This run uses the IHP SG13G2 PDK with a modified .lib file. The gates' delay, capacitance and power values were changed, so the results differ from those of the original IHP SG13G2. The other PDK files (.lef, .gds, wire RC) are unchanged.

$ cat src/rtl/ksa_swap.sv
// rtl/ksa_swap.sv - RC4 key-scheduling swap stage over a single-port 256x8 S-array RAM
// Optional feature: define KSA_SKIP_SELF_SWAP_EN to skip the read/write phase
// of any iteration whose new j equals i (4-cycle iteration, no writes).
module ksa_swap #(
   parameter int KEY_LEN = 3
) (
   input  logic                 clk,
   input  logic                 reset,
   input  logic                 start,
   input  logic                 done_ack,
   input  logic [8*KEY_LEN-1:0] secret_key,
   input  logic [7:0]           s_rddata,
   output logic [7:0]           s_addr,
   output logic [7:0]           s_wrdata,
   output logic                 s_wren,
   output logic                 busy,
   output logic                 ksa_done
);

   localparam int KW = (KEY_LEN > 1) ? $clog2(KEY_LEN) : 1;

   typedef enum logic [3:0] {
      IDLE, RD_I, RD_I_WAIT, CALC_J, RD_J, RD_J_WAIT, WR_I, WR_J, NEXT, DONE
   } state_t;

   state_t         state_q, state_d;
   logic [7:0]     i_q, i_d;
   logic [7:0]     j_q, j_d;
   logic [7:0]     si_q, si_d;
   logic [7:0]     sj_q, sj_d;
   logic [KW-1:0]  kidx_q, kidx_d;

   logic [7:0]     s_addr_q, s_addr_d;
   logic [7:0]     s_wrdata_q, s_wrdata_d;
   logic           s_wren_q, s_wren_d;
   logic           busy_q, busy_d;
   logic           ksa_done_q, ksa_done_d;

   logic [7:0]     key_byte;

   // Select key byte kidx; byte 0 sits in the most-significant position.
   always_comb begin
      key_byte = 8'd0;
      for (int k = 0; k < KEY_LEN; k++) begin
         if (kidx_q == KW'(k)) begin
            key_byte = secret_key[8*(KEY_LEN-k)-1 -: 8];
         end
      end
   end

   // Next-state logic, plus output values decoded from the next state so that
   // the outputs themselves are plain registers with no path from any input.
   always_comb begin
      state_d = state_q;
      i_d     = i_q;
      j_d     = j_q;
      si_d    = si_q;
      sj_d    = sj_q;
      kidx_d  = kidx_q;

      case (state_q)
         IDLE: begin
            if (start) begin
               state_d = RD_I;
               i_d     = 8'd0;
               j_d     = 8'd0;
               kidx_d  = '0;
            end
         end
         RD_I:      state_d = RD_I_WAIT;
         RD_I_WAIT: begin
            si_d    = s_rddata;
            state_d = CALC_J;
         end
         CALC_J: begin
            j_d     = j_q + si_q + key_byte;
`ifdef KSA_SKIP_SELF_SWAP_EN
            state_d = (j_d == i_q) ? NEXT : RD_J;
`else
            state_d = RD_J;
`endif
         end
         RD_J:      state_d = RD_J_WAIT;
         RD_J_WAIT: begin
            sj_d    = s_rddata;
            state_d = WR_I;
         end
         WR_I:      state_d = WR_J;
         WR_J:      state_d = NEXT;
         NEXT: begin
            i_d     = i_q + 8'd1;
            kidx_d  = (kidx_q == KW'(KEY_LEN-1)) ? '0 : kidx_q + KW'(1);
            state_d = (i_q == 8'hff) ? DONE : RD_I;
         end
         DONE: begin
            if (done_ack) begin
               state_d = IDLE;
            end
         end
         default:   state_d = IDLE;
      endcase

      s_addr_d   = i_d;
      s_wrdata_d = 8'd0;
      s_wren_d   = 1'b0;
      case (state_d)
         RD_J, RD_J_WAIT: s_addr_d = j_d;
         WR_I: begin
            s_addr_d   = i_d;
            s_wrdata_d = sj_d;
            s_wren_d   = 1'b1;
         end
         WR_J: begin
            s_addr_d   = j_d;
            s_wrdata_d = si_d;
            s_wren_d   = 1'b1;
         end
         default: ;
      endcase
      busy_d     = (state_d != IDLE) && (state_d != DONE);
      ksa_done_d = (state_d == DONE);
   end

   // State, datapath and output registers; reset returns to IDLE at once.
   always_ff @(posedge clk or posedge reset) begin
      if (reset) begin
         state_q    <= IDLE;
         i_q        <= 8'd0;
         j_q        <= 8'd0;
         si_q       <= 8'd0;
         sj_q       <= 8'd0;
         kidx_q     <= '0;
         s_addr_q   <= 8'd0;
         s_wrdata_q <= 8'd0;
         s_wren_q   <= 1'b0;
         busy_q     <= 1'b0;
         ksa_done_q <= 1'b0;
      end else begin
         state_q    <= state_d;
         i_q        <= i_d;
         j_q        <= j_d;
         si_q       <= si_d;
         sj_q       <= sj_d;
         kidx_q     <= kidx_d;
         s_addr_q   <= s_addr_d;
         s_wrdata_q <= s_wrdata_d;
         s_wren_q   <= s_wren_d;
         busy_q     <= busy_d;
         ksa_done_q <= ksa_done_d;
      end
   end

   assign s_addr   = s_addr_q;
   assign s_wrdata = s_wrdata_q;
   assign s_wren   = s_wren_q;
   assign busy     = busy_q;
   assign ksa_done = ksa_done_q;

endmodule
$ cat config.mk
export PLATFORM = ihp-sg13g2
export DESIGN_NAME = ksa_swap
export DESIGN_NICKNAME = d
export VERILOG_FILES = /design/src/rtl/ksa_swap.sv
export SDC_FILE = /design/constraint.sdc
export NUM_CORES = 1
export LEC_CHECK = 0
export ABC_AREA = 1
export BUFFER_PORTS_ARGS = -buffer_cell sg13g2_buf_1
export CORE_ASPECT_RATIO = 1.25
export CORE_UTILIZATION = 30
export DETAILED_ROUTE_END_ITERATION = 6
export LIB_FILES = /design/modified/sg13g2_stdcell_typ_1p20V_25C.lib
export PLACE_DENSITY = 0.52
export SLEW_MARGIN = 20
export SYNTH_ARGS = -nofsm -noshare
export SYNTH_HDL_FRONTEND = slang
export SYNTH_SLANG_ARGS = --single-unit
$ cat constraint.sdc
create_clock -name clk -period 3 [get_ports clk]
set_input_delay 0.15 -clock clk [delete_from_list [all_inputs] [get_ports clk]]
set_output_delay 0.15 -clock clk [all_outputs]
set_load 0.05 [all_outputs]
$ cat ihp-sg13g2_excerpts/config.mk
# From ihp-sg13g2/config.mk (excerpt)
# The design's config.mk overrides what is set with ?=.
export DONT_USE_CELLS += \
sg13g2_lgcp_1 \
sg13g2_sighold \
sg13g2_slgcp_1 \
sg13g2_dfrbp_2
export IO_PLACER_V ?= Metal2
export IO_PLACER_H ?= Metal3
export MIN_ROUTING_LAYER    ?= Metal2
export MAX_ROUTING_LAYER    ?= Metal5
$ cat ihp-sg13g2_excerpts/tech.lef
# From ihp-sg13g2/lef/sg13g2_tech.lef (excerpt)
LAYER Metal1
  TYPE ROUTING ;
  DIRECTION HORIZONTAL ;
  PITCH 0.42 ;
  WIDTH 0.16 ;
END Metal1
LAYER Metal2
  TYPE ROUTING ;
  DIRECTION VERTICAL ;
  PITCH 0.48 ;
  WIDTH 0.20 ;
END Metal2
LAYER Metal3
  TYPE ROUTING ;
  DIRECTION HORIZONTAL ;
  PITCH 0.42 ;
  WIDTH 0.20 ;
END Metal3
LAYER Metal4
  TYPE ROUTING ;
  DIRECTION VERTICAL ;
  PITCH 0.48 ;
  WIDTH 0.20 ;
END Metal4
LAYER Metal5
  TYPE ROUTING ;
  DIRECTION HORIZONTAL ;
  PITCH 0.42 ;
  WIDTH 0.20 ;
END Metal5
# From ihp-sg13g2/lef/sg13g2_stdcell.lef (excerpt)
SITE CoreSite
  CLASS CORE ;
  SIZE 0.48 BY 3.78 ;
END CoreSite
$ cat ihp-sg13g2_excerpts/setRC.tcl
# From ihp-sg13g2/setRC.tcl (excerpt)
# Resistance in kohm and capacitance in pF, per um of wire. Final timing uses extracted values instead.
set_layer_rc -layer Metal2 -resistance 2.53519E-03 -capacitance 1.69121E-04
set_layer_rc -layer Metal3 -resistance 1.54329E-03 -capacitance 1.82832E-04
set_layer_rc -layer Metal4 -resistance 6.31424E-04 -capacitance 1.66454E-04
set_layer_rc -layer Metal5 -resistance 6.84051E-04 -capacitance 8.57431E-05
set_wire_rc -signal -resistance 2.07259E-03 -capacitance 1.73072E-04
set_wire_rc -clock -resistance 2.48603E-03 -capacitance 1.44812E-04
$ cat ihp-sg13g2_excerpts/modified/cells.lib
/* Modified .lib (not the original IHP SG13G2 values) */
/* An excerpt, not the whole library; the values are the modified ones that the flow read. It holds,
   for a selection of cell families, the type with the most total area after synthesis of run 1.
   Some cells of the worst setup path after synthesis of run 1 are included. Some of that path's
   arcs have their delay table, with only the index points near the path's slews and loads. Of an
   arc's conditions, only those that set its delay on the path are kept. The other tables are
   samples, cut to their first index points. Everything else is left out. */
/* /design/modified/sg13g2_stdcell_typ_1p20V_25C.lib (modified) */
library (sg13g2_stdcell_typ_1p20V_25C) {
  delay_model : table_lookup;
  capacitive_load_unit (1,pf);
  leakage_power_unit : "1pW";
  time_unit : "1ns";
  voltage_unit : "1V";
  input_threshold_pct_fall : 50;
  input_threshold_pct_rise : 50;
  nom_voltage : 1.2;
  output_threshold_pct_fall : 50;
  output_threshold_pct_rise : 50;
  slew_lower_threshold_pct_fall : 20;
  slew_lower_threshold_pct_rise : 20;
  slew_upper_threshold_pct_fall : 80;
  slew_upper_threshold_pct_rise : 80;
  power_lut_template (POWER_7x7ds1) {
    variable_1 : input_transition_time;
    variable_2 : total_output_net_capacitance;
  }
  lu_table_template (TIMING_DELAY_7x7ds1) {
    variable_1 : input_net_transition;
    variable_2 : total_output_net_capacitance;
  }
  power_lut_template (passive_POWER_7x1ds1) {
    variable_1 : input_transition_time;
  }
  cell (sg13g2_a21oi_1) {
    area : 9.072;
    cell_leakage_power : 177.439;
    pin (Y) {
      direction : "output";
      function : "!((A1*A2)+B1)";
      max_capacitance : 0.3;
      timing () {
        related_pin : "A1";
        timing_sense : negative_unate;
        timing_type : combinational;
        cell_rise (TIMING_DELAY_7x7ds1) {
          index_1 ("0.0186, 0.0966");
          index_2 ("0.001, 0.0234, 0.039");
          values ( \
            "0.0483175, 0.184064, 0.276798", \
            "0.0748272, 0.217497, 0.310668" \
          );
        }
      }
    }
    pin (A1) {
      direction : "input";
      capacitance : 0.00283308;
    }
    pin (A2) {
      direction : "input";
      capacitance : 0.00286652;
    }
    pin (B1) {
      direction : "input";
      capacitance : 0.00270559;
    }
  }
  cell (sg13g2_and2_1) {
    area : 9.072;
    cell_leakage_power : 288.981;
    pin (X) {
      direction : "output";
      function : "(A*B)";
      max_capacitance : 0.3;
      timing () {
        related_pin : "A";
        timing_sense : positive_unate;
        timing_type : combinational;
        cell_rise (TIMING_DELAY_7x7ds1) {
          index_1 ("0.0186, 0.0966, 0.174");
          index_2 ("0.001, 0.0234, 0.039");
          values ( \
            "0.0735902, 0.149941, 0.198451", \
            "0.109321, 0.186752, 0.235178", \
            "0.132768, 0.211116, 0.259793" \
          );
        }
      }
    }
    pin (A) {
      direction : "input";
      capacitance : 0.00241543;
    }
    pin (B) {
      direction : "input";
      capacitance : 0.00240931;
    }
  }
  cell (sg13g2_buf_1) {
    area : 7.2576;
    cell_leakage_power : 173.198;
    pin (X) {
      direction : "output";
      function : "A";
      max_capacitance : 0.3;
      timing () {
        related_pin : "A";
        timing_sense : positive_unate;
        timing_type : combinational;
        cell_rise (TIMING_DELAY_7x7ds1) {
          index_1 ("0.0186, 0.0966, 0.174");
          index_2 ("0.001, 0.0234");
          values ( \
            "0.05318, 0.123387", \
            "0.0887825, 0.159674", \
            "0.111053, 0.182734" \
          );
        }
      }
    }
    pin (A) {
      direction : "input";
      capacitance : 0.00251236;
    }
  }
  cell (sg13g2_dfrbpq_1) {
    area : 48.9888;
    cell_leakage_power : 1010.82;
    pin (Q) {
      direction : "output";
      function : "IQ";
      max_capacitance : 0.3;
      timing () {
        related_pin : "CLK";
        timing_sense : non_unate;
        timing_type : rising_edge;
        cell_rise (TIMING_DELAY_7x7ds1) {
          index_1 ("0.0186, 0.0966, 0.174");
          index_2 ("0.001, 0.0234, 0.039");
          values ( \
            "0.225089, 0.319041, 0.381416", \
            "0.279192, 0.373971, 0.436513", \
            "0.316155, 0.41076, 0.473286" \
          );
        }
      }
    }
    pin (CLK) {
      direction : "input";
      capacitance : 0.00324053;
      internal_power () {
        rise_power (passive_POWER_7x1ds1) {
          index_1 ("0.0186, 0.0966");
          values ( \
            "0.00762229, 0.00735574" \
          );
        }
      }
    }
    pin (D) {
      direction : "input";
      capacitance : 0.00166096;
    }
    pin (RESET_B) {
      direction : "input";
      capacitance : 0.00595139;
    }
    ff (IQ,IQN) {
      clear : "RESET_B'";
      clocked_on : "CLK";
      next_state : "D";
    }
  }
  cell (sg13g2_inv_1) {
    area : 5.4432;
    cell_leakage_power : 115.926;
    pin (Y) {
      direction : "output";
      function : "!(A)";
      max_capacitance : 0.3;
    }
    pin (A) {
      direction : "input";
      capacitance : 0.0031542;
    }
  }
  cell (sg13g2_inv_4) {
    area : 10.8864;
    pin (Y) {
      direction : "output";
      function : "!(A)";
      max_capacitance : 1.2;
      timing () {
        related_pin : "A";
        timing_sense : negative_unate;
        timing_type : combinational;
        cell_fall (TIMING_DELAY_7x7ds1) {
          index_1 ("0.174, 0.3294");
          index_2 ("0.001, 0.0936");
          values ( \
            "0.0626962, 0.238054", \
            "0.078272, 0.317854" \
          );
        }
      }
    }
    pin (A) {
      direction : "input";
      capacitance : 0.0123432;
    }
  }
  cell (sg13g2_mux2_1) {
    area : 18.144;
    cell_leakage_power : 573.97;
    pin (X) {
      direction : "output";
      function : "(!S*A0)+(S*A1)";
      max_capacitance : 0.3;
      timing () {
        related_pin : "A0";
        timing_sense : positive_unate;
        timing_type : combinational;
        cell_rise (TIMING_DELAY_7x7ds1) {
          index_1 ("0.0186, 0.0966, 0.174");
          index_2 ("0.001, 0.0234, 0.039");
          values ( \
            "0.112756, 0.213546, 0.276899", \
            "0.163441, 0.264706, 0.328197", \
            "0.197932, 0.300472, 0.364167" \
          );
        }
      }
    }
    pin (A0) {
      direction : "input";
      capacitance : 0.00258591;
    }
    pin (A1) {
      direction : "input";
      capacitance : 0.00268269;
    }
    pin (S) {
      direction : "input";
      capacitance : 0.00469679;
    }
  }
  cell (sg13g2_nand2_1) {
    area : 7.2576;
    cell_leakage_power : 137.305;
    pin (Y) {
      direction : "output";
      function : "!(A*B)";
      max_capacitance : 0.3;
      internal_power () {
        related_pin : "B";
        rise_power (POWER_7x7ds1) {
          index_1 ("0.0186, 0.0966, 0.174");
          index_2 ("0.001, 0.0234, 0.039");
          values ( \
            "0.00159206, 0.00171248, 0.00169234", \
            "0.00146756, 0.00160138, 0.00160562", \
            "0.00156251, 0.00155105, 0.00158133" \
          );
        }
      }
    }
    pin (A) {
      direction : "input";
      capacitance : 0.00268391;
    }
    pin (B) {
      direction : "input";
      capacitance : 0.00276965;
    }
  }
  cell (sg13g2_nand2_2) {
    area : 10.8864;
    pin (Y) {
      direction : "output";
      function : "!(A*B)";
      max_capacitance : 0.6;
      timing () {
        related_pin : "A";
        timing_sense : negative_unate;
        timing_type : combinational;
        cell_rise (TIMING_DELAY_7x7ds1) {
          index_1 ("0.0186, 0.0966");
          index_2 ("0.001, 0.0468, 0.078");
          values ( \
            "0.0181959, 0.0771569, 0.115759", \
            "0.034685, 0.115123, 0.155065" \
          );
        }
      }
    }
    pin (A) {
      direction : "input";
      capacitance : 0.00520021;
    }
    pin (B) {
      direction : "input";
      capacitance : 0.00531321;
    }
  }
  cell (sg13g2_nand3_1) {
    area : 9.072;
    pin (Y) {
      direction : "output";
      function : "!(A*B*C)";
      max_capacitance : 0.3;
      timing () {
        related_pin : "B";
        timing_sense : negative_unate;
        timing_type : combinational;
        cell_fall (TIMING_DELAY_7x7ds1) {
          index_1 ("0.0186, 0.0966");
          index_2 ("0.001, 0.0234");
          values ( \
            "0.0474502, 0.167892", \
            "0.0705778, 0.198528" \
          );
        }
      }
    }
    pin (A) {
      direction : "input";
      capacitance : 0.00267819;
    }
    pin (B) {
      direction : "input";
      capacitance : 0.00279883;
    }
    pin (C) {
      direction : "input";
      capacitance : 0.00277063;
    }
  }
  cell (sg13g2_nor2_1) {
    area : 7.2576;
    cell_leakage_power : 97.0205;
    pin (Y) {
      direction : "output";
      function : "!(A+B)";
      max_capacitance : 0.3;
      timing () {
        related_pin : "B";
        timing_sense : negative_unate;
        timing_type : combinational;
        cell_rise (TIMING_DELAY_7x7ds1) {
          index_1 ("0.0186, 0.0966, 0.174");
          index_2 ("0.001, 0.0234");
          values ( \
            "0.0357981, 0.169563", \
            "0.0589015, 0.20522", \
            "0.0713809, 0.238813" \
          );
        }
      }
    }
    pin (A) {
      direction : "input";
      capacitance : 0.00349678;
    }
    pin (B) {
      direction : "input";
      capacitance : 0.00335692;
    }
  }
  cell (sg13g2_o21ai_1) {
    area : 9.072;
    cell_leakage_power : 215.288;
    pin (Y) {
      direction : "output";
      function : "!((A1+A2)*B1)";
      max_capacitance : 0.3;
      timing () {
        related_pin : "A1";
        timing_sense : negative_unate;
        timing_type : combinational;
        cell_rise (TIMING_DELAY_7x7ds1) {
          index_1 ("0.0186, 0.0966, 0.174");
          index_2 ("0.001, 0.0234, 0.039");
          values ( \
            "0.0588205, 0.196792, 0.291266", \
            "0.0839065, 0.225308, 0.320031", \
            "0.100218, 0.249713, 0.344783" \
          );
        }
      }
      internal_power () {
        related_pin : "B1";
        rise_power (POWER_7x7ds1) {
          index_1 ("0.0186, 0.0966");
          index_2 ("0.001, 0.0234, 0.039");
          values ( \
            "0.00179519, 0.00233957, 0.00233149", \
            "0.00163261, 0.00208938, 0.00213069" \
          );
        }
      }
    }
    pin (A1) {
      direction : "input";
      capacitance : 0.00262981;
    }
    pin (A2) {
      direction : "input";
      capacitance : 0.00260567;
    }
    pin (B1) {
      direction : "input";
      capacitance : 0.00250351;
    }
  }
  cell (sg13g2_or2_1) {
    area : 9.072;
    cell_leakage_power : 144.768;
    pin (X) {
      direction : "output";
      function : "(A+B)";
      max_capacitance : 0.3;
      timing () {
        related_pin : "A";
        timing_sense : positive_unate;
        timing_type : combinational;
        cell_rise (TIMING_DELAY_7x7ds1) {
          index_1 ("0.0186, 0.0966");
          index_2 ("0.001, 0.0234, 0.039");
          values ( \
            "0.06764, 0.146809, 0.198929", \
            "0.112236, 0.192034, 0.244217" \
          );
        }
      }
    }
    pin (A) {
      direction : "input";
      capacitance : 0.00224656;
    }
    pin (B) {
      direction : "input";
      capacitance : 0.00209038;
    }
  }
  cell (sg13g2_xnor2_1) {
    area : 14.5152;
    cell_leakage_power : 416.801;
    pin (Y) {
      direction : "output";
      function : "!(A^B)";
      max_capacitance : 0.3;
      timing () {
        related_pin : "B";
        timing_sense : positive_unate;
        timing_type : combinational;
        when : "A";
        cell_rise (TIMING_DELAY_7x7ds1) {
          index_1 ("0.0186, 0.0966");
          index_2 ("0.001, 0.0234");
          values ( \
            "0.108915, 0.215834", \
            "0.16053, 0.269859" \
          );
        }
      }
    }
    pin (A) {
      direction : "input";
      capacitance : 0.00539692;
    }
    pin (B) {
      direction : "input";
      capacitance : 0.00488478;
    }
  }
}
The following results are with the modified .lib, not the original.
=== Word-level counts from Yosys, hierarchy flattened ===
Index checks and enable logic that the tools add are counted.

* Register bits: 57
* Logic and storage cells: 61
* Input port bits: 36
* Output and inout bits: 19

* Muxes and demuxes: 19
* Reduce and logical (&&, ||, !) cells: 8
* $add $sub $neg: 4
* Equality and inequality tests: 19

{| class="wikitable"
|+ Operators by type and width
! cell !! number
|-
| $mux W8 || 8
|-
| $pmux W8 S2 || 3
|-
| $pmux W4 S10 || 1
|-
| $eq A4 B3 Y1 const B || 8
|-
| $add A8 B8 Y8 || 2
|-
| $eq A4 B4 Y1 const B || 3
|-
| $mux W4 || 3
|-
| $add A8 B1 Y8 const B || 1
|-
| $eq A4 B2 Y1 const B || 2
|-
| $eq A8 B8 Y1 const B || 1
|-
| $eq A4 B1 Y1 const B || 1
|-
| $logic_not A4 Y1 || 1
|-
| $mux W2 || 2
|-
| $ne A4 B4 Y1 const B || 1
|-
| $pmux W2 S2 || 1
|-
| $reduce_bool A4 Y1 || 1
|-
| $reduce_or A3 Y1 || 1
|-
| $add A2 B1 Y2 const B || 1
|-
| $eq A2 B1 Y1 const B || 1
|-
| $eq A2 B2 Y1 const B || 1
|-
| $logic_not A2 Y1 || 1
|-
| $ne A2 B2 Y1 const B || 1
|-
| $reduce_and A2 Y1 || 1
|-
| $reduce_bool A2 Y1 || 1
|-
| 3 further kinds || 3
|}

=== Logic depth before layout (Yosys ltp) ===
Gate-level depths: netlist of run 1.

* Depth after elaboration: 7
* Mapped depth: 21
* Gate-level depth less buffers: 21

=== Worst setup path before layout of run 1 ===
No wires, ideal clock.

* Kind: register -> register
* Start point: register kidx_q[0]
* End point: register s_addr_q[7] (netlist: s_addr[7])
* Data required time: 2.833 ns
* Setup time: 0.167 ns
* Slack: 1.413 ns
* Buffers on the path: 0
* Cell stages (with the launch flop): 18
* Arrival time: 1.420 ns
* Period minus slack after synthesis: 1.587 ns
* Cell sequence: dfrbpq_1 > inv_4 > nor2_2 > nand2_1 > nand3_1 > xnor2_1 > nor2b_1 > nor2_1 > nand2_2 > nand2_2 > nand2_1 > nand2_2 > nand2_2 > nand3_1 > nand3_1 > nand2_2 > nand2_1 > nand2_2

* Cells in the longest elaborated chain, start to end: 7
* Elaborated cells on any way between the ends: 9
* Those cells by class: add/sub (1); eq/ne (2); mux (5); reduce/logical (1)

{| class="wikitable"
|+ RTL lines
! element !! RTL line !! text
|-
| from (decl) || 31 || <nowiki>logic [KW-1:0] kidx_q, kidx_d;</nowiki>
|-
| from (signal assigned) || 144 || <nowiki>kidx_q <= kidx_d;</nowiki>
|-
| $logic_not A2 Y1 || 45 || <nowiki>if (kidx_q == KW'(k)) begin</nowiki>
|-
| $mux W8 (2 in a row) || 45 ||
|-
| $mux W8 * || 45 ||
|-
| $add A8 B8 Y8 * || 76 || <nowiki>j_d = j_q + si_q + key_byte;</nowiki>
|-
| $pmux W8 S2 * || 61 || <nowiki>case (state_q)</nowiki>
|-
| net j_d[7] || 28 || <nowiki>logic [7:0] j_q, j_d;</nowiki>
|-
| $mux W8 * || 106 || <nowiki>case (state_d)</nowiki>
|-
| net s_addr_d[7] || 33 || <nowiki>logic [7:0] s_addr_q, s_addr_d;</nowiki>
|-
| to (signal assigned) || 145 || <nowiki>s_addr_q <= s_addr_d;</nowiki>
|-
| to (decl) || 33 ||
|}

Mark *: on every way through the listed nets, which the timed path passes. The rest lies on a longest branch.
A chain may end at the register's enable or synchronous reset.

=== Worst setup path after layout of run 1 ===
* Start point: register kidx_q[0]
* End point: register s_addr_q[6] (netlist: s_addr[6])

Same word-level chain as after synthesis.

=== Cells and area after synthesis of run 1, for the excerpt's cell types ===
{| class="wikitable"
|+ Instances and area
! cell type !! number !! total area (sq um)
|-
| dfrbpq_1 || 49 || 2400.5
|-
| nand2_1 || 84 || 609.6
|-
| o21ai_1 || 43 || 390.1
|-
| inv_1 || 47 || 255.8
|-
| nand3_1 || 21 || 190.5
|-
| nor2_1 || 24 || 174.2
|-
| nand2_2 || 12 || 130.6
|-
| xnor2_1 || 8 || 116.1
|-
| mux2_1 || 4 || 72.6
|-
| a21oi_1 || 3 || 27.2
|-
| inv_4 || 2 || 21.8
|-
| and2_1 || 2 || 18.1
|-
| buf_1 || 2 || 14.5
|-
| or2_1 || 1 || 9.1
|-
| other types (11) || 34 || 364.6
|-
| total || 336 || 4795.4
|}

=== Worst setup path after synthesis of run 1, arc by arc ===
No wires, ideal clock.

* Kind: register -> register
* Launch clock arrival: 0.0000 ns

{| class="wikitable"
|+ Arcs
! cell type !! pins !! edges !! slew at the input (ns) !! load capacitance (pF) !! cell delay (ns) !! output arrival (ns)
|-
| dfrbpq_1 || CLK to Q || rise to rise || 0.0000 || 0.0345 || 0.3503 || 0.3503
|-
| inv_4 || A to Y || rise to fall || 0.2125 || 0.0172 || 0.0999 || 0.4502
|-
| nor2_2 || B to Y || fall to rise || 0.0750 || 0.0194 || 0.1110 || 0.5612
|-
| nand2_1 || A to Y || rise to fall || 0.1100 || 0.0026 || 0.0567 || 0.6179
|-
| nand3_1 || A to Y || fall to rise || 0.0398 || 0.0098 || 0.0526 || 0.6705
|-
| xnor2_1 || B to Y || rise to rise || 0.0568 || 0.0034 || 0.1460 || 0.8165
|-
| nor2b_1 || A to Y || rise to fall || 0.1217 || 0.0064 || 0.0676 || 0.8841
|-
| nor2_1 || B to Y || fall to rise || 0.0465 || 0.0083 || 0.0890 || 0.9731
|-
| nand2_2 || B to Y || rise to fall || 0.0910 || 0.0075 || 0.0637 || 1.0368
|-
| nand2_2 || A to Y || fall to rise || 0.0374 || 0.0054 || 0.0284 || 1.0652
|-
| nand2_1 || A to Y || rise to fall || 0.0279 || 0.0075 || 0.0542 || 1.1194
|-
| nand2_2 || A to Y || fall to rise || 0.0621 || 0.0087 || 0.0394 || 1.1588
|-
| nand2_2 || A to Y || rise to fall || 0.0322 || 0.0080 || 0.0421 || 1.2008
|-
| nand3_1 || A to Y || fall to rise || 0.0499 || 0.0029 || 0.0367 || 1.2375
|-
| nand3_1 || B to Y || rise to fall || 0.0414 || 0.0051 || 0.0767 || 1.3142
|-
| nand2_2 || A to Y || fall to rise || 0.0736 || 0.0044 || 0.0353 || 1.3495
|-
| nand2_1 || A to Y || rise to fall || 0.0269 || 0.0051 || 0.0447 || 1.3942
|-
| nand2_2 || A to Y || fall to rise || 0.0482 || 0.0016 || 0.0254 || 1.4196
|}

* Arrival time: 1.4196 ns
* Data required time: 2.8330 ns
* Slack: 1.4135 ns

The following results are with the modified .lib, not the original.
==> results of run 1 <==
-- cells by family (layout without fill, tap and decap cells) --
group	after synthesis	in the layout
flip-flops	49	49
multiplexers	4	4
XOR/XNOR	12	12
AO/OA/AOI/OAI	50	50
AND/OR/NAND/NOR	169	169
buffers and inverters	52	133
-- path summary, 6_finish.rpt --
path                             startpoint  slack, ns           to  depth (start not counted)
min in group asynchronous             reset       0.56      si_q[2]                          2
worst max-delay path              kidx_q[0]       1.15    s_addr[6]                         19
max in group asynchronous             reset       1.82       i_q[5]                          4
worst min register to register       j_q[7]       0.42       j_q[7]                          2
worst min-delay path            s_rddata[4]       0.18  s_wrdata[4]                          3
worst max register to register    kidx_q[0]       1.15    s_addr[6]                         19
-- layout by cell type (no fill, tap or decap), types with 2 or more instances in the layout --
cell type,synthesis,layout
inv_4,2,2
a21o_1,2,2
nor2b_1,5,5
nand4_1,4,4
mux2_1,4,4
dfrbpq_1,49,49
nand2_2,12,12
xor2_1,4,4
a22oi_1,2,2
buf_1,2,67
a21oi_1,3,3
nor2_1,24,24
nand3_1,21,21
nor2_2,4,4
nand2b_1,9,9
and2_1,2,2
nand2_1,84,84
inv_1,47,54
o21ai_1,43,43
xnor2_1,8,8
buf_8,0,9
-- power groups by stage --
stage,combinational [uW],clock (uW),sequential (uW)
after floorplan,731,0,1050
after global placement,1090,0,957
after detailed placement,1100,0,957
after CTS,1110,438,951
after global routing,1250,462,970
final,1100,427,945
-- routing by layer --
metal / up-vias / track usage / part of all wire
Metal1: 1260 / - / -
Metal3: 6 / 0.0820 / 0.45
Metal4: 0 / 0 / 0.00086
Metal5: - / 0 / 0
Metal2: 947 / 0.124 / 0.55
-- worst max-delay path, stage by stage, from the launching register on --
cell and delay (ns):
dfrbpq_1 0.36, nor2_2 0.13, buf_1 0.20, nand2_1 0.09, nand3_1 0.06, nand2_1 0.05, nand2_1 0.05, nor2_1 0.04
o21ai_1 0.11, nand2_1 0.09, nand2_2 0.04, nand2_2 0.04, nand2_2 0.03, nand2_1 0.06, nand2_2 0.04, nor2_1 0.03
nand3b_1 0.09, o21ai_1 0.05, nand2_1 0.07, o21ai_1 0.04
-- state kept, by name, indices dropped and copies added (netlist names) --
name,count
j_q,8
si_q,8
ksa_done,1
s_addr,8
kidx_q,2
busy,1
s_wrdata,8
state_q,4
i_q,8
s_wren,1
-- final cells by class --
type / instances / area share
Clock buffer: 9 / 0.0385
Clock inverter: 7 / 0.00691
Inverter: 50 / 0.0516
Multi-Input combinational cell: 235 / 0.380
Sequential cell: 49 / 0.435
Timing Repair Buffer: 67 / 0.0881
-- metrics by stage --
step / utilization / hold WS [ns] / cell area (um2) / instances
floorplan: - / 0.299 / 4800 / 336
global placement: 0.334 / 0.390 / 5270 / 401
detailed placement: 0.334 / 0.381 / 5270 / 401
CTS: 0.350 / 0.170 / 5520 / 417
global route: 0.350 / 0.181 / 5520 / 417
finish: 0.350 / 0.179 / 5520 / 417
==> run summary, run 1 <==
Arr. time, crit path: 1.86 ns
DRT iter0 DRCs: 102
syn avg cell area: 14.3 um2
Die H: 176 um
Syn-to-layout area delta: 15.1%
share of layout cells above drive strength 1: 0.0695
sequential share of power: 0.383
status: finished, final reports clean
clock share of power: 0.173
WS Path Type: reg -> reg
total CTS buffers: 9
via/cell ratio: 5.31
CTS root buf: buf_8
post-synthesis mux area share: 0.0151
Max Clk Rate: 539 MHz
CP max FO: 7
antenna violations before repair: 0
critical path endpoint category: flop
largest family of logic cells by synthesized area: simple AND/OR/NAND/NOR gates
pre-CTS WS: 1.14 ns
post-synthesis xor/xnor area fraction: 0.0363
ys flop type: dfrbpq_1
Post-Syn Nets: 372
area occupied by multi-input gates: 2100 um2
Final Setup Violations: 0
TritonRoute pass-1 iters: 4
simple-gate share of the synthesized area: 0.289
Total Power: 2470 uW
core area: 15,800 um2
# DRC: 0
post-CTS setup buffers: 0
Ports: 55
clock-pin slew of the registers on the worst-case setup and hold paths: 0.03 ns
cts repair resizes: 0
GRT Residual Overflow: 0
first-pass GRT wire length: 14,600 um
Switch Pwr: 1000 uW
Worst Tran Pin Value: 0.342 ns
clk sinks: 49
number of hold violations in the final report: 0
synthesized cell area: 4800 um2
synthesis-stage register bit count: 49
Tap Count: 0
number of diodes: 0
wire per inst: 22.4 um
type of element launching the critical path: flop
post-synth top area share: 0.501
CTS tree: built
leading post-synthesis cells by cell area: dfrbpq_1 (50%), nand2_1 (13%), o21ai_1 (8.1%)
slew margin rel.: 0.863
worst hold path class: in -> reg
fin crit period: 1.85 ns
Post-DRT Antenna Nets: 0
top cells by count, synth: nand2_1 (84), dfrbpq_1 (49), inv_1 (47), o21ai_1 (43), nor2_1 (24)
Worst-Skew Late Latency: 0.19 ns
fillers: 1,074
pwr/cell area: 447 nW/um2
period utilization: 0.618
Synth Warn #: 1
Clock Path Buffers: 2
RSZ-0062 raised after global routing: false
Worst Path Required: 3.01 ns
H-Tree Depth: 3
Metal2 WL: 5140 um
max-cap viol count: 0
Metal4 Routed Length: 8 um
Comb power frac: 0.444
# port buffers: 54
switch share: 0.407
vias in the first global route: 2,285
dominant cell type by area after synthesis: dfrbpq_1
gr usage total: 0.0503
initial core utilization: 0.304
cell with the most instances after synthesis: nand2_1
max-fanout violation count: 0
P_int: 1460 uW
Nets: 448
setup TNS: 0 ns
static leakage: 1.59 uW
die area: 26,100 um2
clock skew: 0.00260 ns
Vias: 2,213
Slew Limit Fails: 0
# rows: 37
post-synthesis compound-gate area fraction: 0.0968
Final WS setup: 1.15 ns
GP Congestion: 0.472
DR WL Metal3: 4170 um
post-synthesis sequential area ratio: 0.501
Max IR drop VDD: 0.00536 V
die width: 148 um
Distinct cells, synth: 25
Final HPWL DP: 7560 um
Reg area: 2400 um2
CTS hold repair buffers: 0
total wire length: 9320 um
largest net degree at the start of global routing: 9
gate count after technology mapping: 336
Power figures use the tool's default switching activity.
==> inputs of run 2 (changes only) <==
- clock period: 3 -> 1.95 ns (I/O delays scaled with it)
The following results are with the modified .lib, not the original.
==> run 2 against run 1 <==
  * Routed wire length up 2.7%
  * Register-to-register slack worse by 0.97 ns
  * Non-clock buffer count up 14
  * Highest routed layer unchanged
  * Critical path depth unchanged
  * Core utilization up 0.75 points
  * Worst setup slack worse by 0.97 ns
  * First-iteration DRC count down 43%
  * Cell count up 3.4%
  * Total power up 57%
  * Critical path type unchanged
==> run summary, run 2 (synthesized netlist as in run 1, its figures left out) <==
largest net degree at the start of global routing: 9
share of layout cells above drive strength 1: 0.0858
worst hold path class: in -> reg
Post-DRT Antenna Nets: 0
Worst Tran Pin Value: 0.356 ns
# DRC: 0
GRT Residual Overflow: 0
# port buffers: 54
Crit Reg-Reg Startpoint: kidx_q[0]
GRT Metal3 Usage: 0.0805
fin crit period: 1.78 ns
critical path endpoint category: flop
pwr/cell area: 687 nW/um2
gr usage total: 0.0525
die width: 148 um
Metal4 Routed Length: 235 um
Metal2 WL: 5280 um
Worst Path Required: 1.96 ns
GR Layer Usage Metal2: 0.135
type of element launching the critical path: flop
Max IR drop VDD: 0.00588 V
core area: 15,800 um2
GR Util Metal4: 0.000873
Worst-Skew Late Latency: 0.20 ns
Worst R2R End: s_addr[6]
final core occ: 0.357
period utilization: 0.912
H-Tree Depth: 3
number of hold violations in the final report: 0
total wire length: 9580 um
first-pass GRT wire length: 15,200 um
grt peak-use layer: Metal2
Arr. time, crit path: 1.79 ns
antenna violations before repair: 0
clock-pin slew of the registers on the worst-case setup and hold paths: 0.03 ns
CTS root buf: buf_8
Syn-to-layout area delta: 17.5%
min-delay src: s_rddata[5]
most frequent cells in the layout: nand2_1 (84), buf_1 (77), inv_1 (53)
clock skew: 0.00383 ns
worst hold endpoint: s_wrdata[5]
setup TNS: 0 ns
Clock Path Buffers: 2
Max Clk Rate: 562 MHz
Vias: 2,285
Post-Layout Cell Count: 431
WS Path Type: reg -> reg
static leakage: 1.57 uW
Ports: 55
hold depth: 3
CTS tree: built
total CTS buffers: 9
DRT iter0 DRCs: 58
die area: 26,100 um2
max-fanout violation count: 0
number of diodes: 0
DP Cell Count: 407
CP max FO: 6
Slew Limit Fails: 0
slew margin rel.: 0.858
GP Congestion: 0.473
Die H: 176 um
max-cap viol count: 0
Tap Count: 0
Nets: 462
vias in the first global route: 2,336
Final HPWL DP: 7810 um
# rows: 37
status: finished, final reports clean
wire per inst: 22.2 um
TritonRoute pass-1 iters: 4
DR WL Metal3: 4060 um
Register-to-Register Setup Slack: 0.17 ns
initial core utilization: 0.304
cells on worst reg2reg path: 19
commonest non-fill, non-tap cell in the layout: nand2_1
hold_ws: 0.121 ns
via/cell ratio: 5.30
clk sinks: 49
Final Setup Violations: 0
[run 2: where the power goes]
part	switching [uW]	internal [uW]
registers	141	1310
logic	1150	612
clock network	285	375
[run 2: through the flow]
| step | total power, uW | cell area [um2] | worst slack [ns] |
|---|---|---|---|
| 6_report | 3870 | 5640 | 0.172 |
| 3_5_place_dp | 3190 | 5320 | 0.0641 |
| 4_1_cts | 3870 | 5570 | 0.0420 |
| 5_1_grt | 4210 | 5640 | -0.00244 |
| 2_1_floorplan | 2750 | 4800 | 0.363 |
| 3_3_place_gp | 3170 | 5320 | 0.107 |
[run 2: repair_timing]
item / CTS / global route
resized for setup: 0 / 4
endpoints found under the setup margin: 0 / 7
setup buffers: 0 / 8
hold buffers: 0 / 0
[run 2: cell type report]
class	instances	area [um2]
fillers	1087	10100
flip-flops and latches	49	2400
multi-input cells	235	2100
repair buffers	81	595
inverters	50	287
clock buffers	9	212
clock inverters	7	38.1
[run 2: how the worst max path moves through the flow]
stage	from	end	slack [ns]	cells past startpoint
after floorplan	kidx_q[0]	s_addr[7]	0.36	17
after global placement	kidx_q[0]	s_addr[5]	0.11	15
after detailed placement	kidx_q[0]	s_addr[5]	0.06	18
after CTS	kidx_q[0]	s_addr[6]	0.04	19
after global routing	kidx_q[0]	s_addr[6]	-0.002	19
final	kidx_q[0]	s_addr[6]	0.17	19
[run 2: layer usage]
layer	share of wire	vias up
Metal3	0.42	26
Metal2	0.55	970
Metal1	-	1289
Metal4	0.025	0
Metal5	0	-
[run 2: worst max-delay path, cell delays in order (launching register included)]
cell	delay, ns
dfrbpq_2	0.31
nor2_2	0.14
buf_2	0.15
nand2_1	0.05
nand3_1	0.06
nand2_2	0.05
nand2_1	0.05
nand2_2	0.06
o21ai_1	0.11
nand2_1	0.09
nand2_2	0.04
nand2_2	0.05
nand2_2	0.03
nand2_1	0.06
nand2_2	0.04
nor2_1	0.03
nand3b_1	0.10
o21ai_1	0.07
nand2_1	0.06
o21ai_1	0.04
==> inputs of run 3 (changes only) <==
- BUFFER_PORTS_ARGS: -buffer_cell sg13g2_buf_1 -> -buffer_cell sg13g2_buf_2
The following results are with the modified .lib, not the original.
==> run 3 against run 2 <==
  * Register-to-register slack worse by 0.03 ns
  * Via count is 0.39% higher
  * Die area stayed put
  * Sequential power hardly changed
  * First-iteration DRC count is 67% higher
  * Worst hold slack better by 0.0083 ns
==> run summary, run 3 (synthesized netlist as in run 1, its figures left out) <==
status: finished, final reports clean
die area: 26,100 um2
Register-to-Register Setup Slack: 0.14 ns
core area: 15,800 um2
clk sinks: 49
P_int: 2320 uW
GRT Residual Overflow: 0
initial core utilization: 0.304
Syn-to-layout area delta: 19.4%
Final Setup Violations: 0
Slew Limit Fails: 0
DR WL Metal3: 4260 um
GP Congestion: 0.473
Switch Pwr: 1590 uW
Tap Count: 0
# rows: 37
type of element launching the critical path: flop
vias in the first global route: 2,405
DRT iter0 DRCs: 97
clock share of power: 0.169
worst hold path class: in -> reg
max-cap viol count: 0
CTS hold repair buffers: 0
period utilization: 0.927
Vias: 2,294
Final HPWL DP: 7760 um
commonest non-fill, non-tap cell in the layout: nand2_1
Final WS setup: 0.143 ns
largest net degree at the start of global routing: 9
Worst Path Required: 1.98 ns
Clock Path Buffers: 2
hold depth: 3
total CTS buffers: 9
Post-DRT Antenna Nets: 0
most frequent cells in the layout: nand2_1 (83), buf_2 (56), inv_1 (52)
Arr. time, crit path: 1.84 ns
Metal2 WL: 5350 um
CTS root buf: buf_8
number of hold violations in the final report: 0
H-Tree Depth: 3
hold_ws: 0.129 ns
TritonRoute pass-1 iters: 6
CTS tree: built
# DRC: 0
critical path endpoint category: flop
clock-pin slew of the registers on the worst-case setup and hold paths: 0.04 ns
CP max FO: 6
Total Power: 3920 uW
Ports: 55
total wire length: 9770 um
slew margin rel.: 0.872
Worst Tran Pin Value: 0.320 ns
antenna violations before repair: 0
via/cell ratio: 5.35
WS Path Type: reg -> reg
static leakage: 1.56 uW
clock skew: 0.00396 ns
fin crit period: 1.81 ns
number of diodes: 0
die width: 148 um
pwr/cell area: 684 nW/um2
share of layout cells above drive strength 1: 0.214
gr usage total: 0.0519
Comb power frac: 0.460
final core occ: 0.363
max-fanout violation count: 0
switch share: 0.407
Worst-Skew Late Latency: 0.20 ns
first-pass GRT wire length: 14,900 um
wire per inst: 22.8 um
cells on worst reg2reg path: 20
Metal4 Routed Length: 156 um
Nets: 460
# port buffers: 54
setup TNS: 0 ns
Max IR drop VDD: 0.00541 V
pre-CTS WS: 0.0884 ns
sequential share of power: 0.371
Max Clk Rate: 553 MHz
Die H: 176 um
[run 3: cell types whose count changed in the layout (fill, tap and decap cells not counted)]
cell,delta
buf_1,-54
buf_2,+52
inv_1,-1
inv_2,+1
nand2_1,-1
nand2_2,+1
nor2b_1,-1
nor2b_2,+1
[run 3: layout make-up]
type | instances | area [um2]
clock buffer | 9 | 212
multi-input combinational | 235 | 2110
clock inverter | 7 | 38.1
sequential | 49 | 2400
timing repair buffer | 79 | 675
inverter | 50 | 288
fill | 1070 | 10100
[run 3: critical path, cell delays in order (launching register included)]
cell,delay [ns]
dfrbpq_2,0.33
nor2_2,0.14
buf_2,0.15
nand2_1,0.05
nand3_1,0.07
nand2_2,0.05
nand2_1,0.05
nand2_2,0.07
o21ai_1,0.11
nand2_1,0.08
nand2_2,0.04
nand2_2,0.04
nand2_2,0.03
nand2_1,0.07
nand2_2,0.05
nand2_2,0.05
nand3_1,0.04
nand3_1,0.10
nand2_2,0.05
nand2_2,0.04
nand2_2,0.03
[run 3: worst paths after layout]
path,startpoint,end
setup / recovery,kidx_q[0],s_addr[7]
hold / removal,s_rddata[4],s_wrdata[4]
setup reg to reg,kidx_q[0],s_addr[7]
hold reg to reg,si_q[7],si_q[7]
max in group asynchronous,reset,j_q[0]
min in group asynchronous,reset,si_q[0]
[run 3: repair_timing]
| action | CTS | global route |
|---|---|---|
| resized for setup | 0 | 7 |
| endpoints found under the setup margin | 0 | 6 |
| setup buffers | 0 | 8 |
[run 3: metal layers]
layer   track usage  share of wire
Metal5            0              0
Metal4            0          0.016
Metal3       0.0807           0.44
Metal2        0.132           0.55
[run 3: per-stage QoR]
step / cell area [um2] / instances
floorplan: 4800 / 336
global placement: 5400 / 405
detailed placement: 5400 / 405
CTS: 5650 / 421
global route: 5720 / 429
finish: 5720 / 429
[run 3: power by group through the flow]
stage	clock [uW]	combinational, uW	sequential, uW
after global placement	0	1750	1470
after floorplan	0	1130	1620
final	660	1800	1450
after CTS	673	1770	1460
after global routing	721	2040	1490
after detailed placement	0	1760	1460
